$ cat src/rtl/exu_brstat_ctl_pkg.sv
// rtl/exu_brstat_ctl_pkg.sv - shared branch-statistics event indices and sizes (package veer_types)
package veer_types;
  typedef enum logic [2:0] {
    BRSTAT_PRED      = 3'd0,
    BRSTAT_CORRECT   = 3'd1,
    BRSTAT_MISPRED   = 3'd2,
    BRSTAT_COND_MISP = 3'd3,
    BRSTAT_PRED_T    = 3'd4,
    BRSTAT_PRED_NT   = 3'd5,
    BRSTAT_MISP_T    = 3'd6
  } brstat_evt_e;

  localparam int BRSTAT_NUM_EVT = 7;
  // Wide enough for a per-cycle step of up to two pipes.
  localparam int BRSTAT_STEP_W  = 2;
endpackage

$ cat src/rtl/exu_brstat_cnt.sv
// rtl/exu_brstat_cnt.sv - one event counter: wrapping or saturating, sticky overflow, synchronous clear
module exu_brstat_cnt
  import veer_types::*;
#(
  parameter int CNT_W = 32,
  parameter int SAT   = 0
) (
  input  logic                     clk,
  input  logic                     rst_l,
  input  logic [BRSTAT_STEP_W-1:0] step,
  input  logic                     clr,
  output logic [CNT_W-1:0]         value,
  output logic                     ovf
);
  logic [CNT_W:0]   sum;
  logic [CNT_W-1:0] value_d;
  logic             ovf_d;

  always_comb begin
    sum = {1'b0, value} + {{(CNT_W + 1 - BRSTAT_STEP_W){1'b0}}, step};
    if (clr) begin
      value_d = '0;
      ovf_d   = 1'b0;
    end else begin
      // The carry out of the adder is exactly "this step crossed all-ones".
      ovf_d   = ovf | sum[CNT_W];
      value_d = ((SAT != 0) && sum[CNT_W]) ? {CNT_W{1'b1}} : sum[CNT_W-1:0];
    end
  end

  rvdff #(.WIDTH(CNT_W)) u_value (.din(value_d), .clk(clk), .rst_l(rst_l), .dout(value));
  rvdff #(.WIDTH(1))     u_ovf   (.din(ovf_d),   .clk(clk), .rst_l(rst_l), .dout(ovf));
endmodule

$ cat src/rtl/rvdff.sv
// rtl/rvdff.sv - plain register cell with asynchronous active-low reset to zero
module rvdff #(
  parameter int WIDTH = 1
) (
  input  logic [WIDTH-1:0] din,
  input  logic             clk,
  input  logic             rst_l,
  output logic [WIDTH-1:0] dout
);
  always_ff @(posedge clk or negedge rst_l) begin
    if (!rst_l) dout <= '0;
    else        dout <= din;
  end
endmodule

$ cat src/rtl/exu_brstat_ctl.sv
// rtl/exu_brstat_ctl.sv - branch statistics counters with pipelined read port; RV_BRSTAT_SNAPSHOT_EN adds a shadow bank
module exu_brstat_ctl
  import veer_types::*;
#(
  parameter int NUM_PIPES = 2,
  parameter int CNT_W     = 32,
  parameter int SAT       = 0
) (
  input  logic                      clk,
  input  logic                      rst_l,
`ifdef RV_BRSTAT_SNAPSHOT_EN
  input  logic                      snap_req,
`endif
  input  logic [NUM_PIPES-1:0]      valid,
  input  logic [NUM_PIPES-1:0]      predict_t,
  input  logic [NUM_PIPES-1:0]      predict_nt,
  input  logic [NUM_PIPES-1:0]      actual_taken,
  input  logic [NUM_PIPES-1:0]      cond_mispredict,
  input  logic [NUM_PIPES-1:0]      flush_upper,
  input  logic                      flush,
  input  logic                      freeze,
  input  logic                      rd_req,
  input  logic [2:0]                rd_idx,
  output logic                      rd_ack,
  output logic [CNT_W-1:0]          rd_data,
  output logic                      rd_err,
  input  logic                      clr_req,
  output logic [BRSTAT_NUM_EVT-1:0] ovf
);
  logic [NUM_PIPES-1:0]     gate;
  logic [NUM_PIPES-1:0]     q;
  logic [NUM_PIPES-1:0]     hit  [BRSTAT_NUM_EVT];
  logic [BRSTAT_STEP_W-1:0] step [BRSTAT_NUM_EVT];
  logic [CNT_W-1:0]         live [BRSTAT_NUM_EVT];
  logic [CNT_W-1:0]         src  [BRSTAT_NUM_EVT];
  logic [CNT_W-1:0]         rd_sel;
  logic [CNT_W-1:0]         rd_data_d;
  logic                     rd_err_d;

  // Freeze and flush suppress every event, so a frozen cycle yields a zero step.
  assign gate = valid & {NUM_PIPES{~(flush | freeze)}};
  assign q    = gate & (predict_t | predict_nt);

  always_comb begin
    hit[int'(BRSTAT_PRED)]      = q;
    hit[int'(BRSTAT_CORRECT)]   = q & ~flush_upper;
    hit[int'(BRSTAT_MISPRED)]   = q & flush_upper;
    hit[int'(BRSTAT_COND_MISP)] = q & cond_mispredict;
    hit[int'(BRSTAT_PRED_T)]    = gate & predict_t;
    hit[int'(BRSTAT_PRED_NT)]   = gate & predict_nt;
    hit[int'(BRSTAT_MISP_T)]    = gate & predict_t & ~actual_taken;
  end

  always_comb begin
    for (int e = 0; e < BRSTAT_NUM_EVT; e++) begin
      step[e] = '0;
      for (int p = 0; p < NUM_PIPES; p++) begin
        step[e] = step[e] + {1'b0, hit[e][p]};
      end
    end
  end

  for (genvar e = 0; e < BRSTAT_NUM_EVT; e++) begin : g_evt
    exu_brstat_cnt #(.CNT_W(CNT_W), .SAT(SAT)) u_cnt (
      .clk   (clk),
      .rst_l (rst_l),
      .step  (step[e]),
      .clr   (clr_req),
      .value (live[e]),
      .ovf   (ovf[e])
    );
`ifdef RV_BRSTAT_SNAPSHOT_EN
    // Shadow captures the pre-update (and pre-clear) live value; clr leaves it alone.
    rvdff #(.WIDTH(CNT_W)) u_shadow (
      .din   (snap_req ? live[e] : src[e]),
      .clk   (clk),
      .rst_l (rst_l),
      .dout  (src[e])
    );
`else
    assign src[e] = live[e];
`endif
  end

  always_comb begin
    rd_sel = '0;
    for (int i = 0; i < BRSTAT_NUM_EVT; i++) begin
      if (rd_idx == 3'(i)) rd_sel = src[i];
    end
  end

  // Read data is the value held before this edge's update, so it is latched from src directly.
  assign rd_err_d  = rd_req & (rd_idx == 3'(BRSTAT_NUM_EVT));
  assign rd_data_d = (rd_req & ~rd_err_d) ? rd_sel : '0;

  rvdff #(.WIDTH(1))     u_rd_ack  (.din(rd_req),    .clk(clk), .rst_l(rst_l), .dout(rd_ack));
  rvdff #(.WIDTH(1))     u_rd_err  (.din(rd_err_d),  .clk(clk), .rst_l(rst_l), .dout(rd_err));
  rvdff #(.WIDTH(CNT_W)) u_rd_data (.din(rd_data_d), .clk(clk), .rst_l(rst_l), .dout(rd_data));
endmodule

$ cat config.mk
export PLATFORM = ihp-sg13g2
export DESIGN_NAME = exu_brstat_ctl
export DESIGN_NICKNAME = d
export VERILOG_FILES = /design/src/rtl/exu_brstat_ctl_pkg.sv /design/src/rtl/exu_brstat_cnt.sv /design/src/rtl/rvdff.sv /design/src/rtl/exu_brstat_ctl.sv
export SDC_FILE = /design/constraint.sdc
export NUM_CORES = 1
export LEC_CHECK = 0
export BUFFER_PORTS_ARGS = -buffer_cell sg13g2_buf_2
export CAP_MARGIN = 20
export CORE_MARGIN = 35
export CORE_UTILIZATION = 28
export CTS_CLUSTER_DIAMETER = 60
export DETAILED_ROUTE_END_ITERATION = 12
export PLACE_DENSITY = 0.5
export SETUP_SLACK_MARGIN = 0.05
export SLEW_MARGIN = 20
export SYNTH_ARGS = -nofsm -noshare
export SYNTH_HDL_FRONTEND = slang
export SYNTH_HIERARCHICAL = 1
export SYNTH_SLANG_ARGS = --single-unit
$ cat constraint.sdc
create_clock -name clk -period 1.9 [get_ports clk]
set_input_delay 0.38 -clock clk [delete_from_list [all_inputs] [get_ports clk]]
set_output_delay 0.38 -clock clk [all_outputs]
set_load 0.01 [all_outputs]
# Yosys cells after proc, flatten, opt, wreduce, memory -nomap -nowiden
# Index checks and enable logic that the tools add are counted.
dict set report word_totals {
  regBits 265
  out_inout_bits 41
}
dict set report op_classes {
  addsub 14
  n_eq_ne 7
  n_mux 22
  n_bitwise 23
  n_reduce_logical 1
}
# operator n
set ops {}
lappend ops {{$mux W32} 15}
lappend ops {{$add A32 B2 Y33} 7}
lappend ops {{$and A2 B2 Y2} 8}
lappend ops {{$add A1 B1 Y2} 7}
lappend ops {{$eq A3 B3 Y1 const B} 4}
lappend ops {{$or A1 B1 Y1} 8}
lappend ops {{$mux W1} 7}
lappend ops {{$eq A3 B2 Y1 const B} 2}
lappend ops {{$not A2 Y2} 2}
lappend ops {{$eq A3 B1 Y1 const B} 1}
lappend ops {{$logic_not A3 Y1} 1}
lappend ops {{$and A1 B1 Y1} 2}
lappend ops {{$not A1 Y1} 2}
lappend ops {{$or A2 B2 Y2} 1}

# Depth between registers and ports, before layout
# Gate-level depths: netlist of the first run.
dict set report depth {
  ltp_word 9
  depth_mapped 11
  mapped_depth_nobuf 8
}

# Cells and area by module
# The synthesis of the first run kept the hierarchy.
# module n_inst cells_each area_each_um2
set by_module_without_submodules {}
lappend by_module_without_submodules {exu_brstat_cnt 7 175 1939.6}
lappend by_module_without_submodules {{rvdff at g_evt[0].u_cnt.u_value ...} 8 32 1567.6}
lappend by_module_without_submodules {exu_brstat_ctl 1 363 4383.2}
lappend by_module_without_submodules {{rvdff at g_evt[0].u_cnt.u_ovf ...} 9 1 49.0}

# Worst setup path after synthesis of the first run
# No wires, ideal clock.
dict set report synth_timing {
  path_kind {input port to flip-flop}
  start {in flush}
  end {reg g_evt[3].u_cnt.u_value.dout[22]}
  setup_time_ns 0.122
  arrival_time_ns 1.681
  path_slack_ns 0.098
  stages 11
  n_path_buf 3
  cell_sequence {or2_1 buf_2 nor2_1 nand2_1 xor2_1 and3_1 a22oi_1 buf_4 buf_8 nor4_1 mux2_1}
}
# element line_no
set synth_lines {}
lappend synth_lines {{start, declared} exu_brstat_ctl.sv:20} ;# input logic flush,
lappend synth_lines {{end signal, assigned} rvdff.sv:12} ;# else dout <= din;
lappend synth_lines {{end, declared} rvdff.sv:8} ;# output logic [WIDTH-1:0] dout

==> summary.txt, run 1 <==
Clock tree
  – Clock sink total: 265
  – Clock transition at path regs: 0.02 ns
  – CTS Buf Count: 53
  – Largest buffer count on any clock path: 3
  – Post-CTS Resized: 0
  – CTS root buffer: buf_16
  – Clk Latency, worst-skew pair: 0.28 ns
  – TritonCTS clock tree: built
  – Htree depth: 3

Yosys
  – Cell taking the most area after synthesis: dfrbpq_1
  – Synth top area share: a little over two fifths
  – Synth area leaders: dfrbpq_1 42%, mux2_1 12%, nor2_1 5.2%, nor2b_1 3.9%, a21oi_1 3.1%
  – Register bit total from synthesis: ~270
  – Register area share after synthesis: between 40% and 50%
  – Number of distinct library cells after synthesis: 33
  – Synth Flop Type: dfrbpq_1
  – Warnings from Yosys: 27
  – Syn nets: between 1500 and 2000
  – Avg Cell Area, Syn: between 15 and 20 µm²
  – Post-Syn Area: 0.0309 mm²
  – Gate Count Post-Synth: 1853

Detailed routing
  – Wire length on Metal2: 36300 µm
  – Vias: 14100
  – Vias/cell: 6.51
  – Post-route ant nets: 0
  – 1st-iter DRT viols: 789
  – Pre-Repair DR Iteration Count: 4
  – Routed wl Metal3: 34100 µm
  – Routed len/inst: ~33 µm
  – Wire length on Metal4: 1740 µm
  – Final WL: 72200 µm
  – DRC viols: 0

Floorplanning
  – Well Taps: 0
  – Num ports: 62
  – Die Area: between 0.15 and 0.2 mm²
  – Initial Utilization: 28.3%
  – FP Rows: 87
  – Die Y: 402 µm
  – Core area: 0.109 mm²
  – Die Span X: 402 µm

Worst hold path
  – Hold Path Class: input pin to register
  – HP Start: rd_req

Timing
  – PnR worst setup slack: 0.127 ns
  – Period utilization: 93.3%
  – Max-slew violations: 0
  – Worst-Margin Slew: 0.407 ns
  – Max-fanout violation count: 0
  – Fmax: 564 MHz
  – TNS Setup: 0 ns
  – Final hold viol count: 0
  – Slew HR: 83.8%
  – Crit path time final: 1.77 ns
  – Final setup viols: 0
  – Final clock skew: 0.00457 ns
  – Unrepaired setup endpoints after global routing: false

Power
  – Max rail drop VDD: about 7.7 mV
  – P_leak: 4800 nW
  – Pwr Density: 433 mW/mm²
  – Power, Total: about 15 mW

Finish
  – Fin util: 32.4%
  – Final instance area: 0.0354 mm²
  – Nets: about 2200
  – Diode count: 0
  – Area Overhead vs Synth: 14.4%
  – Share of cells above drive strength 1: 12.9%

Global routing
  – First-pass GRT wire length: 107000 µm
  – Grt ovf: 0
  – Vias in the first global route: 14600
  – GRT Util Overall: under 10%
  – Largest net degree at the start of global routing: 9
  – Antenna violations before repair: 0

Worst setup path
  – Buf/Inv on CP: 5
  – CP dominant cell by count: buf_2
  – Slowest CP cell: o21ai_1
  – Delay-heaviest family, CP: simple AND/OR/NAND/NOR gates
  – Crit path cell chain: buf_2 > o21ai_1 > nor2_1 > buf_2 > buf_1 > nand2_1 > xor2_1 > and3_1 > a22oi_1 > buf_8 > buf_4 > nor4_1 > mux2_1
  – Crit path max fanout: 8
  – Critical Path RT: approximately 2 ns
  – CP peak stage delay: 0.21 ns
  – Critical path capture point type: register
  – Crit path from: predict_t[1]
  – RR Startpoint: g_evt[3].u_cnt/u_value/dout[3]$_DFF_PN0_
  – Crit path launch type: input pin
  – CP Class: input pin to register
  – Critical Path AT: 1.94 ns

Run status
  – Status: complete, no violations

Place
  – GP Congestion: about 0.50
  – Setup WS pre-CTS: -0.186 ns
  – HPWL Detailed: 57500 µm
  – Dpl cell area: 0.0323 mm²
  – # port buffers: 61

Run
  – Number of max-cap violations: 0
worst register-to-register path: stages (launching register included):
cell	delay [ns]
dfrbpq_1	0.25
and4_1	0.29
nand3_1	0.32
buf_1	0.23
nor4_2	0.14
mux2_1	0.19
cell usage after synthesis (all sizes together), types with 21 or more instances:
library cell	instances
a21oi	106
and3	34
and4	40
buf	139
dfrbpq	265
inv	84
mux2	203
nand2	93
nand3	64
nand4	21
nor2	223
nor2b	136
nor3	90
nor4	80
o21ai	90
or3	49
xnor2	31
logic make-up (layout without fill, tap and decap cells):
group,after synthesis,count (layout),share of synthesized area (%)
AOI/OAI and AO/OA,236,236,7.37
xor gates and xnor gates,35,35,1.64
buffers and inverters,223,530,7.19
DFF,265,265,42.0
muxes,211,211,12.9
and+or+nand+nor,883,883,28.9
routing by layer:
metal	global-route usage, %	part of all wire, %
Metal2	13.3	50
Metal3	9.97	47
Metal4	0.0233	2.4
Metal5	0	0.0042
layout make-up:
cell class / instances / area (µm²)
Fill cell: 7084 / 73800
Multi-Input combinational cell: 1365 / 15700
Sequential cell: 265 / 13000
Timing Repair Buffer: 362 / 3120
Clock buffer: 66 / 2970
Inverter: 84 / 457
Clock inverter: 18 / 123
cells in the final DEF, fill, tap and decap left out:
master,Yosys,layout
a221oi_1,15,15
nand2b_1,16,16
nor4_2,42,42
mux4_1,8,8
a21o_1,7,7
inv_4,0,3
nor2b_1,133,133
nand4_1,21,21
buf_1,50,238
and3_1,34,34
inv_1,84,94
or2_1,1,1
or4_1,7,7
and2_1,15,15
nor3_2,36,36
nand3_1,64,64
buf_8,27,13
nand3b_1,14,14
nor2_1,223,223
buf_16,0,65
dfrbpq_1,265,265
buf_4,38,18
mux2_1,203,203
xnor2_1,31,31
nor2b_2,3,3
buf_2,24,94
a21oi_1,106,106
nand2_1,93,93
or3_1,49,49
a22oi_1,18,18
o21ai_1,90,90
nor4_1,38,38
xor2_1,4,4
nor3_1,54,54
inv_2,0,5
and4_1,40,40
registers in the layout (all words and copies together), names as in the netlist:
name / count
g_evt.u_cnt/u_value/dout: 224
u_rd_data/dout: 32
g_evt.u_cnt/u_ovf/dout: 7
u_rd_ack/dout: 1
u_rd_err/dout: 1
repair_timing:
action | 4_1_cts | 5_1_grt
hold buffers | 0 | 0
setup buffers | 0 | 1
endpoints found under the setup margin | 0 | 1
where the power goes:
part           switching [mW]  internal, mW
sequential             0.0151          7.60
clock                    2.12          5.04
combinational           0.353         0.196
worst paths after layout:
check / to / cells after the start / slack [ns]
worst min register to register: g_evt[6].u_cnt/u_ovf/dout$_DFF_PN0_ / 2 / 0.29
worst max-delay path: g_evt[3].u_cnt/u_value/dout[10]$_DFF_PN0_ / 13 / 0.13
worst min-delay path: u_rd_ack/dout$_DFF_PN0_ / 1 / 0.27
min in group asynchronous: g_evt[3].u_cnt/u_value/dout[21]$_DFF_PN0_ / 2 / 0.58
max in group asynchronous: u_rd_data/dout[5]$_DFF_PN0_ / 4 / 0.89
worst max register to register: g_evt[3].u_cnt/u_value/dout[27]$_DFF_PN0_ / 5 / 0.37
through the flow:
step / instances / hold WS, ns
final: 2160 / 0.273
after global routing: 2160 / 0.218
after CTS: 2159 / 0.215
after detailed placement: 2075 / 0.284
after global placement: 2075 / 0.284
after floorplan: 1853 / 0.295
Note: power is estimated with default switching activity, not from simulation.
==> run 2: changes to the inputs <==
- CTS_BUF_LIST: unset -> sg13g2_buf_8
==> run 2 against run 1 <==
Fmax up 2.0%. Count of clock-buffer cells in the layout down 8. Flip-flop and latch count unchanged. Routed wire length down 0.15%. Utilization down 1.4 points. Clock skew up 0.0087 ns. Via count up 1.1%. Non-clock buffer count down 1. Sequential power about the same. Clock power down 43%. Critical endpoint unchanged. Highest routed layer is now Metal4.
==> summary.txt, run 2 (synthesis gave the netlist of run 1 again) <==
Run status
  – Status: complete, no violations

Global routing
  – GRT Util Overall: 5.74%
  – Vias in the first global route: roughly 15000
  – First-pass GRT wire length: 107000 µm
  – Largest net degree at the start of global routing: 9
  – Antenna violations before repair: 0
  – Grt ovf: 0

Timing
  – Slew HR: 83.6%
  – Final hold viol count: 0
  – PnR worst setup slack: roughly 0.16 ns
  – Max-fanout violation count: 0
  – Crit path time final: 1.74 ns
  – Max-slew violations: 0
  – Worst-Margin Slew: ~0.41 ns
  – Final clock skew: 0.0132 ns
  – Fmax: between 500 and 600 MHz
  – Final setup viols: 0
  – Unrepaired setup endpoints after global routing: false
  – TNS Setup: 0 ns
  – WHS: 0.229 ns
  – Period utilization: 91.5%

Place
  – # port buffers: just over 60
  – HPWL Detailed: ~58000 µm
  – GP Congestion: 0.497
  – Setup WS pre-CTS: -0.186 ns

Detailed routing
  – Routed wl Metal3: 34200 µm
  – Post-route ant nets: 0
  – DRC viols: 0
  – Final WL: 72100 µm
  – Pre-Repair DR Iteration Count: 5
  – Wire length on Metal2: 36300 µm
  – Routed len/inst: about 33 µm
  – 1st-iter DRT viols: about 780
  – Vias/cell: about 6.6
  – Wire length on Metal4: 1530 µm
  – Vias: 14200

Floorplanning
  – Initial Utilization: 28.3%
  – FP Rows: 87
  – Die Area: 0.162 mm²
  – Num ports: 62
  – Die Y: 402 µm
  – Die Span X: 402 µm
  – Well Taps: 0
  – Core area: 0.109 mm²

Worst setup path
  – CP dominant cell by count: buf_2
  – CP peak stage delay: 0.22 ns
  – Critical Path AT: between 1.5 and 2 ns
  – Crit path cell chain: buf_2 > o21ai_1 > nor2_1 > buf_2 > buf_1 > nand2_1 > xor2_1 > and3_1 > a22oi_1 > buf_8 > buf_4 > nor4_1 > mux2_1
  – Critical path capture point type: register
  – Slowest CP cell: o21ai_1
  – Crit path max fanout: 8
  – Critical Path RT: 2.10 ns
  – Crit path launch type: input pin
  – CP Class: input pin to register

Power
  – P_leak: 4850 nW
  – Pwr Density: 361 mW/mm²
  – Max rail drop VDD: 7.77 mV

Clock tree
  – # hold bufs at CTS: 0
  – Setup Fix Bufs, Post-CTS: 0
  – CTS Buf Count: 53
  – TritonCTS clock tree: built
  – Htree depth: 3
  – Clock transition at path regs: roughly 0.030 ns
  – Clock sink total: 265
  – Largest buffer count on any clock path: 3
  – CTS root buffer: buf_8
  – Post-CTS Resized: 0
  – Clk Latency, worst-skew pair: about 0.32 ns

Finish
  – Diode count: 0
  – Area Overhead vs Synth: 9.51%
  – Commonest non-fill, non-tap cells in the layout: 265 x dfrbpq_1, 237 x buf_1, 223 x nor2_1
  – Max reg flops: roughly 220
  – Share of cells above drive strength 1: about an eighth
  – Fillers: 7214
  – Commonest non-fill, non-tap cell in the layout: dfrbpq_1
  – Biggest regs: g_evt.u_cnt/u_value/dout (224), u_rd_data/dout (32), g_evt.u_cnt/u_ovf/dout (7)
  – Reg with most FFs: g_evt.u_cnt/u_value/dout
  – Nets: ~2200
  – Fin util: 31.0%

Worst hold path
  – Hold Path Class: input pin to register

Run
  – Number of max-cap violations: 0
[run 2: layout make-up]
cell class | instances | area [µm²] | area share [%]
flip-flops and latches | 265 | 13000 | 38.3
repair buffers | 361 | 3120 | 9.20
clock inverters | 26 | 225 | 0.664
multi-input cells | 1365 | 15700 | 46.4
clock buffers | 58 | 1370 | 4.04
inverters | 84 | 457 | 1.35
[run 2: path summary, 6_finish.rpt]
path / start / endpoint / slack, ns / cells after the start
max reg2reg: g_evt[3].u_cnt/u_value/dout[3]$_DFF_PN0_ / g_evt[3].u_cnt/u_value/dout[27]$_DFF_PN0_ / 0.37 / 5
min reg2reg: g_evt[6].u_cnt/u_ovf/dout$_DFF_PN0_ / g_evt[6].u_cnt/u_ovf/dout$_DFF_PN0_ / 0.29 / 2
min in group asynchronous: rst_l / g_evt[3].u_cnt/u_value/dout[21]$_DFF_PN0_ / 0.55 / 2
max in group asynchronous: rst_l / u_rd_data/dout[6]$_DFF_PN0_ / 0.93 / 4
min: rd_req / u_rd_ack/dout$_DFF_PN0_ / 0.23 / 1
max: predict_t[0] / g_evt[3].u_cnt/u_value/dout[10]$_DFF_PN0_ / 0.16 / 13
[run 2: layer usage]
layer	GRT usage (%)	share of wire [%]	up-vias
Metal5	0	0	-
Metal4	0.0233	2.1	0
Metal3	9.94	47	217
Metal2	13.3	50	6682
Metal1	-	-	7316
[run 2: power breakdown]
part | total, mW | internal, mW | switching [mW]
sequential | 7.60 | 7.58 | 0.0153
clock | 4.08 | 2.34 | 1.74
combinational | 0.548 | 0.196 | 0.352
total | 12.2 | 10.1 | 2.11
[run 2: stage by stage]
stage | cells | power, mW | area (µm²)
3_3_place_gp | 2075 | 8.22 | 32300
2_1_floorplan | 1853 | 7.98 | 30900
3_5_place_dp | 2075 | 8.22 | 32300
6_report | 2159 | 12.2 | 33900
5_1_grt | 2159 | 12.6 | 33900
4_1_cts | 2159 | 12.3 | 33900
[run 2: critical path, delay by kind of cell]
kind | cells | cell delay [ns]
simple gates | 4 | 0.44
buf+inv | 5 | 0.44
xor+xnor | 1 | 0.14
compound gates | 2 | 0.32
mux | 1 | 0.21
==> run 3: changes to the inputs <==
- CELL_PAD_IN_SITES_DETAIL_PLACEMENT: unset -> 1
- CELL_PAD_IN_SITES_GLOBAL_PLACEMENT: unset -> 2
- PLACE_DENSITY: 0.5 -> 0.65
==> run 3 against run 2 <==
Register-to-register slack about the same. Count of clock-buffer cells in the layout up 5. Fmax down 3.6%. Largest cell class unchanged. Largest power group unchanged.
==> summary.txt, run 3 (synthesis gave the netlist of run 1 again) <==
Finish
  – Reg with most FFs: g_evt.u_cnt/u_value/dout
  – Diode count: 0
  – Commonest non-fill, non-tap cells in the layout: 265 x dfrbpq_1, 241 x buf_1, 223 x nor2_1
  – Commonest non-fill, non-tap cell in the layout: dfrbpq_1
  – Fillers: 7822
  – Share of cells above drive strength 1: 13.7%
  – Biggest regs: g_evt.u_cnt/u_value/dout (224), u_rd_data/dout (32), g_evt.u_cnt/u_ovf/dout (7)
  – Nets: 2166
  – Fin util: 31.3%
  – Area Overhead vs Synth: 10.5%
  – Max reg flops: 224

Worst hold path
  – Hold Path Class: input pin to register

Floorplanning
  – Initial Utilization: 28.3%
  – Num ports: 62
  – Well Taps: 0
  – Die Span X: just over 400 µm
  – FP Rows: between 80 and 90
  – Die Area: between 0.15 and 0.2 mm²
  – Die Y: 402 µm
  – Core area: 0.109 mm²

Timing
  – Crit path time final: 1.80 ns
  – Fmax: approximately 550 MHz
  – Worst-Margin Slew: 0.388 ns
  – Max-fanout violation count: 0
  – Period utilization: between 90% and 100%
  – Final clock skew: 0.0183 ns
  – Max-slew violations: 0
  – Slew HR: between 80% and 90%
  – Final setup viols: 0
  – Final hold viol count: 0
  – Unrepaired setup endpoints after global routing: false

Run
  – Number of max-cap violations: 0

Worst setup path
  – Critical Path AT: 2.00 ns
  – Crit path from: predict_nt[0]
  – R2R Setup Slk: 0.37 ns
  – CP endpoint: g_evt[2].u_cnt/u_value/dout[10]$_DFF_PN0_
  – Critical path capture point type: register
  – CP Class: input pin to register
  – Critical Path RT: 2.10 ns
  – Crit path max fanout: 8
  – Cells on worst reg2reg path: 5
  – R2R Path End: g_evt[2].u_cnt/u_ovf/dout$_DFF_PN0_
  – RR Startpoint: g_evt[2].u_cnt/u_value/dout[3]$_DFF_PN0_
  – Crit path launch type: input pin

Detailed routing
  – Pre-Repair DR Iteration Count: 5
  – Routed len/inst: roughly 36 µm
  – Vias/cell: between 6 and 7
  – Post-route ant nets: 0
  – Vias: 14300
  – 1st-iter DRT viols: 726
  – DRC viols: 0
  – Final WL: 79200 µm

Global routing
  – First-pass GRT wire length: roughly 120000 µm
  – Antenna violations before repair: 1
  – Grt ovf: 0
  – Vias in the first global route: around 15000
  – GRT Util Overall: roughly 6.3%
  – Largest net degree at the start of global routing: 9

Place
  – HPWL Detailed: 62900 µm
  – GP Congestion: about 0.5
  – # port buffers: 61

Clock tree
  – # hold bufs at CTS: 0
  – Clock sink total: 265
  – Clk Latency, worst-skew pair: 0.33 ns
  – CTS Buf Count: 56
  – CTS root buffer: buf_8
  – TritonCTS clock tree: built
  – Largest buffer count on any clock path: 3
  – Htree depth: 3
  – Clock transition at path regs: around 0.03 ns

Power
  – P_leak: between 4000 and 5000 nW
  – Max rail drop VDD: 8.35 mV
  – Pwr Density: 367 mW/mm²
  – Power, Total: ~13 mW

Run status
  – Status: complete, no violations
-- run 3: cell types whose count changed in the layout (fill, tap and decap cells not counted), moves of 4 or more --
cell / delta
buf_8: +10
inv_1: -7
buf_1: +4
buf_2: +4
inv_2: +4
-- run 3: cell type report --
class / count / area, µm² / area share (%)
clock inverters: 24 / 227 / 0.663
multi-input cells: 1365 / 15700 / 46.1
flip-flops and latches: 265 / 13000 / 38.0
inverters: 84 / 457 / 1.34
repair buffers: 373 / 3290 / 9.61
clock buffers: 63 / 1490 / 4.35
-- run 3: power breakdown --
group | switching, mW | internal [mW]
clock | 1.84 | 2.53
combinational | 0.371 | 0.211
sequential | 0.0152 | 7.58
total | 2.23 | 10.3
-- run 3: layer usage --
metal,track usage (%),routed length [µm]
Metal5,0,0
Metal4,0.0155,1130
Metal3,10.3,35300
Metal2,15.5,42800
-- run 3: through the flow --
step	worst slack, ns	setup TNS (ns)	area, µm²	hold WS, ns	std cells
3_3_place_gp	-0.206	-14.12	32400	0.282	2082
2_1_floorplan	0.0976	0	30900	0.295	1853
5_1_grt	0.0267	0	34200	0.202	2174
4_1_cts	0.109	0	34100	0.218	2170
6_report	0.0957	0	34200	0.251	2174
3_5_place_dp	-0.245	-16.03	32400	0.284	2083
-- run 3: timing repair --
| item | 4_1_cts | 5_1_grt |
|---|---|---|
| setup buffers | 0 | 4 |
| gates resized for setup | 0 | 1 |
| endpoints found under the setup margin | 0 | 10 |
-- run 3: worst max-delay path, cell delays in order --
cell and delay (ns):
buf_2 0.06, o21ai_1 0.24, nor2_1 0.11, buf_8 0.10, nand2_1 0.04, xor2_1 0.17
and3_1 0.17, a22oi_1 0.12, buf_8 0.13, buf_2 0.11, nor4_1 0.16, mux2_1 0.21
-- run 3: worst min path at each step --
stage,startpoint,end,slack [ns],cells after the start
3_3_place_gp,g_evt[5].u_cnt/u_ovf/dout$_DFF_PN0_,g_evt[5].u_cnt/u_ovf/dout$_DFF_PN0_,0.28,2
4_1_cts,rd_req,u_rd_ack/dout$_DFF_PN0_,0.22,1
2_1_floorplan,g_evt[0].u_cnt/u_ovf/dout$_DFF_PN0_,g_evt[0].u_cnt/u_ovf/dout$_DFF_PN0_,0.29,2
5_1_grt,rd_req,u_rd_ack/dout$_DFF_PN0_,0.20,1
6_report,rd_req,u_rd_ack/dout$_DFF_PN0_,0.25,1
3_5_place_dp,g_evt[5].u_cnt/u_ovf/dout$_DFF_PN0_,g_evt[5].u_cnt/u_ovf/dout$_DFF_PN0_,0.28,2
